`config.mk`:
```
export PLATFORM = asap7
export DESIGN_NAME = ex_operand_stage
export DESIGN_NICKNAME = d
export VERILOG_FILES = /design/src/rtl/ex_operand_stage.sv
export SDC_FILE = /design/constraint.sdc
export NUM_CORES = 1
export LEC_CHECK = 0
export BUFFER_PORTS_ARGS = -buffer_cell BUFx2_ASAP7_75t_R
export CORE_MARGIN = 1.2
export CORE_UTILIZATION = 47
export CORNER = BC
export CTS_CLUSTER_SIZE = 40
export DETAILED_ROUTE_END_ITERATION = 10
export PLACE_DENSITY = 0.83
export SKIP_LAST_GASP = 1
export SLEW_MARGIN = 10
export SYNTH_ARGS = -nofsm -noshare
export SYNTH_HDL_FRONTEND = slang
export SYNTH_SLANG_ARGS = --single-unit
```
`constraint.sdc`:
```
# times in ps, capacitances in fF
create_clock -name i_clk -period 377 [get_ports i_clk]
set_input_delay 113.1 -clock i_clk [delete_from_list [all_inputs] [get_ports i_clk]]
set_output_delay 113.1 -clock i_clk [all_outputs]
set_load 5 [all_outputs]
```
`src/rtl/ex_operand_stage.sv`:
```
// ID/EX pipeline register and ALU operand front end: decodes control, forwards from
// EX/MEM and MEM/WB, and flags load-use hazards against the instruction in decode.
module ex_operand_stage #(
    parameter int unsigned DW = 16,
    parameter int unsigned RW = 3
) (
    input  logic          i_clk,
    input  logic          i_rst,
    input  logic          i_stall,
    input  logic          i_flush,
    input  logic          i_id_valid,
    input  logic [3:0]    i_id_opcode,
    input  logic [2:0]    i_id_funct,
    input  logic [RW-1:0] i_id_rs,
    input  logic [RW-1:0] i_id_rt,
    input  logic [RW-1:0] i_id_rd,
    input  logic [DW-1:0] i_id_rs_data,
    input  logic [DW-1:0] i_id_rt_data,
    input  logic [5:0]    i_id_imm,
    input  logic          i_exmem_regwrite,
    input  logic [RW-1:0] i_exmem_rd,
    input  logic [DW-1:0] i_exmem_result,
    input  logic          i_memwb_regwrite,
    input  logic [RW-1:0] i_memwb_rd,
    input  logic [DW-1:0] i_memwb_result,
    output logic [DW-1:0] o_alu_a,
    output logic [DW-1:0] o_alu_b,
    output logic [3:0]    o_alu_ctrl,
    output logic          o_ex_valid,
    output logic [RW-1:0] o_ex_rd,
    output logic          o_ex_regwrite,
    output logic          o_ex_memread,
    output logic          o_ex_memwrite,
    output logic [DW-1:0] o_ex_store_data,
    output logic          o_ex_branch,
    output logic          o_load_use_stall
);

    localparam logic [3:0] OpRtype = 4'b0000;
    localparam logic [3:0] OpAddi  = 4'b0001;
    localparam logic [3:0] OpAndi  = 4'b0010;
    localparam logic [3:0] OpOri   = 4'b0011;
    localparam logic [3:0] OpXori  = 4'b0100;
    localparam logic [3:0] OpSlti  = 4'b0101;
    localparam logic [3:0] OpLw    = 4'b0110;
    localparam logic [3:0] OpSw    = 4'b0111;
    localparam logic [3:0] OpBeq   = 4'b1000;

    // Decode-side signals
    logic          w_dec_valid;
    logic [3:0]    w_dec_ctrl;
    logic [RW-1:0] w_dec_rd;
    logic          w_dec_regwrite;
    logic          w_dec_memread;
    logic          w_dec_memwrite;
    logic          w_dec_branch;
    logic          w_dec_use_imm;
    logic          w_dec_imm_sext;
    logic [DW-1:0] w_dec_imm;
    logic          w_cap_valid;
    logic          w_id_uses_rt;

    // ID/EX register
    logic          r_valid;
    logic [3:0]    r_alu_ctrl;
    logic [RW-1:0] r_rd;
    logic          r_regwrite;
    logic          r_memread;
    logic          r_memwrite;
    logic          r_branch;
    logic          r_use_imm;
    logic [DW-1:0] r_imm;
    logic [RW-1:0] r_rs;
    logic [RW-1:0] r_rt;
    logic [DW-1:0] r_rs_data;
    logic [DW-1:0] r_rt_data;

    logic [DW-1:0] w_fwd_rs;
    logic [DW-1:0] w_fwd_rt;

    always_comb begin
        w_dec_valid    = 1'b1;
        w_dec_ctrl     = 4'b0000;
        w_dec_rd       = i_id_rt;
        w_dec_regwrite = 1'b1;
        w_dec_memread  = 1'b0;
        w_dec_memwrite = 1'b0;
        w_dec_branch   = 1'b0;
        w_dec_use_imm  = 1'b1;
        w_dec_imm_sext = 1'b1;
        case (i_id_opcode)
            OpRtype: begin
                w_dec_ctrl    = (i_id_funct == 3'b111) ? 4'b0000 : {1'b0, i_id_funct};
                w_dec_rd      = i_id_rd;
                w_dec_use_imm = 1'b0;
            end
            OpAddi: w_dec_ctrl = 4'b0000;
            OpAndi: begin
                w_dec_ctrl     = 4'b0010;
                w_dec_imm_sext = 1'b0;
            end
            OpOri: begin
                w_dec_ctrl     = 4'b0011;
                w_dec_imm_sext = 1'b0;
            end
            OpXori: begin
                w_dec_ctrl     = 4'b0100;
                w_dec_imm_sext = 1'b0;
            end
            OpSlti: w_dec_ctrl = 4'b0110;
            OpLw:   w_dec_memread = 1'b1;
            OpSw: begin
                w_dec_memwrite = 1'b1;
                w_dec_regwrite = 1'b0;
            end
            OpBeq: begin
                w_dec_ctrl     = 4'b0001;
                w_dec_branch   = 1'b1;
                w_dec_regwrite = 1'b0;
                w_dec_use_imm  = 1'b0;
            end
            default: w_dec_valid = 1'b0;
        endcase
        // r0 is hardwired zero, so a write to it is dropped at capture
        if (w_dec_rd == '0) begin
            w_dec_regwrite = 1'b0;
        end
    end

    assign w_dec_imm = w_dec_imm_sext ? {{(DW-6){i_id_imm[5]}}, i_id_imm}
                                      : {{(DW-6){1'b0}}, i_id_imm};
    assign w_cap_valid = i_id_valid & w_dec_valid;

    always_ff @(posedge i_clk) begin
        if (i_rst || i_flush || (!i_stall && !w_cap_valid)) begin
            r_valid    <= 1'b0;
            r_alu_ctrl <= 4'b0000;
            r_rd       <= '0;
            r_regwrite <= 1'b0;
            r_memread  <= 1'b0;
            r_memwrite <= 1'b0;
            r_branch   <= 1'b0;
            r_use_imm  <= 1'b0;
            r_imm      <= '0;
            r_rs       <= '0;
            r_rt       <= '0;
            r_rs_data  <= '0;
            r_rt_data  <= '0;
        end else if (!i_stall) begin
            r_valid    <= 1'b1;
            r_alu_ctrl <= w_dec_ctrl;
            r_rd       <= w_dec_rd;
            r_regwrite <= w_dec_regwrite;
            r_memread  <= w_dec_memread;
            r_memwrite <= w_dec_memwrite;
            r_branch   <= w_dec_branch;
            r_use_imm  <= w_dec_use_imm;
            r_imm      <= w_dec_imm;
            r_rs       <= i_id_rs;
            r_rt       <= i_id_rt;
            r_rs_data  <= i_id_rs_data;
            r_rt_data  <= i_id_rt_data;
        end
    end

    // Youngest producer wins; r0 never forwards and always reads zero
    function automatic logic [DW-1:0] fwd_sel(
        input logic [RW-1:0] src,
        input logic [DW-1:0] rf_val,
        input logic          ex_we,
        input logic [RW-1:0] ex_rd,
        input logic [DW-1:0] ex_val,
        input logic          wb_we,
        input logic [RW-1:0] wb_rd,
        input logic [DW-1:0] wb_val
    );
        logic [DW-1:0] v;
        if (src == '0) begin
            v = '0;
        end else if (ex_we && (ex_rd != '0) && (ex_rd == src)) begin
            v = ex_val;
        end else if (wb_we && (wb_rd != '0) && (wb_rd == src)) begin
            v = wb_val;
        end else begin
            v = rf_val;
        end
        return v;
    endfunction

    always_comb begin
        w_fwd_rs = fwd_sel(r_rs, r_rs_data, i_exmem_regwrite, i_exmem_rd, i_exmem_result,
                           i_memwb_regwrite, i_memwb_rd, i_memwb_result);
        w_fwd_rt = fwd_sel(r_rt, r_rt_data, i_exmem_regwrite, i_exmem_rd, i_exmem_result,
                           i_memwb_regwrite, i_memwb_rd, i_memwb_result);
    end

    assign w_id_uses_rt = (i_id_opcode == OpRtype) || (i_id_opcode == OpSw) ||
                          (i_id_opcode == OpBeq);

    assign o_load_use_stall = r_valid && r_memread && (r_rd != '0) && i_id_valid &&
                              ((r_rd == i_id_rs) || (w_id_uses_rt && (r_rd == i_id_rt)));

    assign o_alu_a         = w_fwd_rs;
    assign o_alu_b         = r_use_imm ? r_imm : w_fwd_rt;
    assign o_alu_ctrl      = r_alu_ctrl;
    assign o_ex_valid      = r_valid;
    assign o_ex_rd         = r_rd;
    assign o_ex_regwrite   = r_regwrite;
    assign o_ex_memread    = r_memread;
    assign o_ex_memwrite   = r_memwrite;
    assign o_ex_store_data = w_fwd_rt;
    assign o_ex_branch     = r_branch;

endmodule
```
==> After elaboration in Yosys (flattened, before gate mapping) <==
Index checks and enable logic that the tools add are counted.
{ "totals": {"register_bits": 67, "elab_cells": 77} }
{ "op_classes": {"eq_ne": 15, "mux": 18, "n_bitwise": 1, "n_reduce_logical": 30} }
{ "op_table": {"columns": ["op", "n"], "rows": [
  ["$mux W16", 8],
  ["$eq A3 B3 Y1", 6],
  ["$pmux W3 S6", 1],
  ["$eq A4 B3 Y1 const B", 4],
  ["$logic_and A1 B1 Y1", 12],
  ["$logic_not A3 Y1", 3],
  ["$reduce_bool A3 Y1", 3],
  ["$reduce_or A9 Y1", 1],
  ["$eq A4 B2 Y1 const B", 2],
  ["$mux W1", 7],
  ["$mux W3", 2],
  ["$logic_or A1 B1 Y1", 5],
  ["$eq A4 B1 Y1 const B", 1],
  ["$eq A4 B4 Y1 const B", 1],
  ["$logic_not A4 Y1", 1],
  ["$reduce_or A2 Y1", 2],
  ["$eq A3 B3 Y1 const B", 1],
  ["$reduce_or A3 Y1", 1],
  ["$logic_not A1 Y1", 2],
  ["$and A1 B1 Y1", 1]
]} }

==> Depth between registers and ports, before layout <==
{ "depth": {"word_depth": 7, "ltp_mapped": 7, "depth_no_buf": 5} }

==> Worst setup path after synthesis <==
Ideal clock, no wire load.
{ "synth_path": {"path_type": "input-to-output", "from": "in i_memwb_rd[0]", "to": "out o_alu_b[10]", "t_arrival_ps": 278.2, "required_time_ps": 263.9, "slack_ps": -14.3, "stages": 7, "path_buffers": 2, "path_cell_list": "XNOR2x1 > OR5x2 > BUFx6f > AO221x1 > OA211x2 > BUFx6f > AO21x2"} }
{ "synth_via": {"elab_chain_len": 7} }
{ "synth_lines": {"columns": ["item", "line", "text"], "rows": [
  ["start: declaration", "24", "input logic [RW-1:0] i_memwb_rd,"],
  ["$reduce_bool A3 Y1", "182", "end else if (wb_we && (wb_rd != '0) && (wb_rd == src)) begin"],
  ["$logic_and A1 B1 Y1", "182", null],
  ["$logic_and A1 B1 Y1 *", "182", null],
  ["$mux W16 *", "182", null],
  ["$mux W16 *", "180", "end else if (ex_we && (ex_rd != '0) && (ex_rd == src)) begin"],
  ["$mux W16 *", "178", "if (src == '0) begin"],
  ["named net o_ex_store_data[10]", "34", "output logic [DW-1:0] o_ex_store_data,"],
  ["$mux W16 *", "204", "assign o_alu_b = r_use_imm ? r_imm : w_fwd_rt;"],
  ["end: declaration", "27", "output logic [DW-1:0] o_alu_b,"]
]} }
The timed path passes the listed nets; every way through them passes the cells marked *.

==> Final worst setup path <==
{ "layout_path": {"from": "in i_memwb_rd[1]", "to": "out o_alu_b[8]"} }
{ "layout_via": {"elab_chain_len": 7} }
{ "layout_lines": {"columns": ["item", "line"], "rows": [
  ["$reduce_bool A3 Y1", "182"],
  ["$logic_and A1 B1 Y1", "182"],
  ["$logic_and A1 B1 Y1 *", "182"],
  ["$mux W16 *", "182"],
  ["$mux W16 *", "180"],
  ["$mux W16 *", "178"],
  ["$mux W16 *", "204"]
]} }
Mark *: on every way between the ends. The rest lies on a longest branch, timed or not.

==> reports/metrics.csv <==
metric,value,unit
die width,13.4,um
synth warn,1,
share of cells above drive strength 1,63.8,%
first-pass GRT wire length,2290,um
failing checks,negative setup slack,
r2r startpoint,r_rt[1],
drt drc,0,
hold endpoint,o_ex_regwrite,
H-tree Lvls,3,
Syn Inst Count,465,
Congestion Overflow GR,0,
root buf cell,BUFx4,
Synth cell types,32,
Worst Hold Launch,o_ex_regwrite,
syn nets,564,
compound-cell area share of the yosys netlist,33.4,%
1st-iter DRT viols,124,
FF-to-FF path depth,2,
GPL Wtd Cong,0.564,
largest family of logic cells by synthesized area,compound AO/OA/AOI/OAI gates,
CTS tree,done,
final wirelength,1520,um
Die Y,13.4,um
fillcell total,594,
Final HPWL DP,1160,um
Fin Setup TNS,-487,ps
Layout Nets,707,
CP Capture Type,output pin,
Max Cap Viol,0,
# setup viols final,40,
RSZ-0062 raised after global routing,true,
post-synthesis xor/xnor area fraction,5.17,%
critical path startpoint category,input port,
Die ar.,179,sq um
Worst-path clk slew,15,ps
worst skew pair latency,45,ps
CP max-delay cell,OR5x2,
crit-path max FO,8,
area grow syn2layout,32.3,%
status,finished with violations,
synthesis-stage register bit count,57,
worst setup margin,-17.7,ps
Worst Hold Class,register to register,
DR pass1 iterations,4,
Avg WL per Cell,2.20,um
Synth Flop Type,DFFHQNx1,
Worst EP arrival,282,ps
gr usage total,9.97,%
"antenna viol nets, final",0,
simple-gate share of the synthesized area,21.0,%
Final Hold Viols,0,
f_max,2.53,GHz
post-DR vias/cell,7.19,
"commonest non-fill, non-tap cell in the layout",BUFx2,
detailed-route via count,4982,
PwrDens,8070,nW/um^2
worst flop-to-flop path endpoint,r_rt[1],
placement row count,40,
Max Slew Vio Count,0,
Relative slew margins,61.8,%
fin crit share,105,%
number of global-route vias before repair,4626,
DP Area,68.1,sq um
Core Area,118,sq um
input/output buffers,158,
most frequent cells in the layout,"114 x BUFx2, 67 x OA211x2, 57 x DFFHQNx1, 52 x BUFx6f, 40 x NAND2x1",
Hold Path Cell Cnt,2,
Adder-Cell Fraction of Synth Area,0,%
CTS Buffer Depth,2,
Starting Density,48.1,%
min cycle time layout,395,ps
Worst Path Required,264,ps
clock sinks,57,
Worst-Margin Slew,122,ps
asr flop ratio synth,0,%
max incr delay on CP,49,ps
largest net degree at the start of global routing,57,
diode count,0,
"Seq/Total Area, Yosys",29.3,%
Post-Syn Area,56.7,sq um
Avg Inst Size Synth,0.122,sq um
number of buffers created by CTS,9,
leakage power,56.4,nW
Final Cell Area,75.0,sq um
Clock Skew,0,ps
IO Pins,160,
r2r setup slk,285,ps
VDD IR-drop max,3060,uV
kind of critical path,input port to output pin,
worst-path cell chain,BUFx12f -> XNOR2x1 -> OR5x2 -> AO221x1 -> OA211x2 -> AO21x2 -> BUFx6f,
-- kinds of logic (layout without fill, tap and decap cells) --
kind of cell,count (synthesis),in the layout
buffers and inverters,88,235
xor gates and xnor gates,18,18
and+or+nand+nor,131,132
DFF,57,57
other,1,1
AOI/OAI and AO/OA,170,170
-- sequential cells by signal, indices dropped and copies added (netlist names), 3 cells and up --
signal / cells
r_imm: 7
r_rt_data: 16
r_rs_data: 16
r_rs: 3
r_rt: 3
o_alu_ctrl: 3
o_ex_rd: 3
-- layer usage --
layer  routed length [um]  vias to the layer above  global-route usage [%]
M1                      -                     1905                       -
M2                    555                     2604                    21.7
M3                    680                      368                    18.1
M4                    193                      103                    4.92
M5                     93                        2                    4.46
M6                      0                        0                       0
M7                      0                        -                       0
-- synthesized netlist by cell type (3+ instances only) --
| cell type | number | area, sq um |
|---|---|---|
| OA211x2 | 67 | 7.81 |
| DFFHQNx1 | 57 | 16.6 |
| NAND2x1 | 40 | 3.50 |
| BUFx2 | 38 | 2.77 |
| OA21x2 | 37 | 3.78 |
| INVx1 | 35 | 1.53 |
| AO21x1 | 32 | 2.80 |
| NOR2x1 | 28 | 2.45 |
| AND2x2 | 23 | 2.01 |
| OR2x2 | 17 | 1.49 |
| AO221x1 | 16 | 2.33 |
| BUFx6f | 11 | 1.60 |
| AO21x2 | 10 | 1.02 |
| XNOR2x2 | 9 | 1.44 |
| AND3x1 | 7 | 0.612 |
| XOR2x2 | 6 | 0.962 |
| OR3x1 | 5 | 0.437 |
| BUFx3 | 3 | 0.262 |
| XNOR2x1 | 3 | 0.525 |
-- timing repair --
action / in CTS / in global routing
hold buffers: 0 / 0
pin swaps: 27 / 8
gates cloned: 4 / 0
resized for setup: 132 / 26
endpoints found under the setup margin: 48 / 48
setup buffers: 1 / 2
-- power by group --
group          internal (mW)  switching [mW]  total (mW)
combinational         0.0920          0.0752       0.167
clock                  0.110          0.0843       0.194
sequential             0.237         0.00658       0.244
total                  0.439           0.166       0.605
-- final cells by class --
| type | instances | area [sq um] | share of cell area, % |
|---|---|---|---|
| clock buffer | 15 | 1.72 | 2.29 |
| clock inverter | 1 | 0.0729 | 0.0972 |
| inverter | 35 | 1.53 | 2.04 |
| multi-input combinational | 320 | 34.6 | 46.2 |
| sequential | 57 | 16.6 | 22.2 |
| tap | 80 | 2.33 | 3.11 |
| tie | 1 | 0.0437 | 0.0583 |
| timing repair buffer | 184 | 18.0 | 24.0 |
-- worst max-delay path: cells and delay by family --
kind / cells / cell delay (ps)
buf+inv: 2 / 25
simple gates: 1 / 49
compound gates: 3 / 73
xor+xnor: 1 / 18
-- worst max path at each step --
stage,from,end,depth (start not counted)
2_1_floorplan,i_memwb_rd[1],o_alu_b[14],7
3_3_place_gp,i_memwb_rd[1],o_alu_b[4],7
3_5_place_dp,i_memwb_rd[1],o_alu_b[14],7
4_1_cts,i_memwb_rd[1],o_alu_b[4],7
5_1_grt,i_memwb_rd[1],o_alu_b[2],7
6_report,i_memwb_rd[1],o_alu_b[8],7
-- per-stage QoR --
stage               power [mW]  hold WS [ps]  utilization [%]  instances  worst slack (ps)
floorplan                0.359          47.0                -        465             -11.7
global placement         0.399          46.8             57.8        670             -31.3
detailed placement       0.401          47.7             57.8        670             -33.8
CTS                      0.602          48.4             62.8        691             -16.1
global route             0.620          50.6             63.7        693             -19.6
finish                   0.605          48.4             63.7        693             -17.7
(Power assumes the default switching activity.)
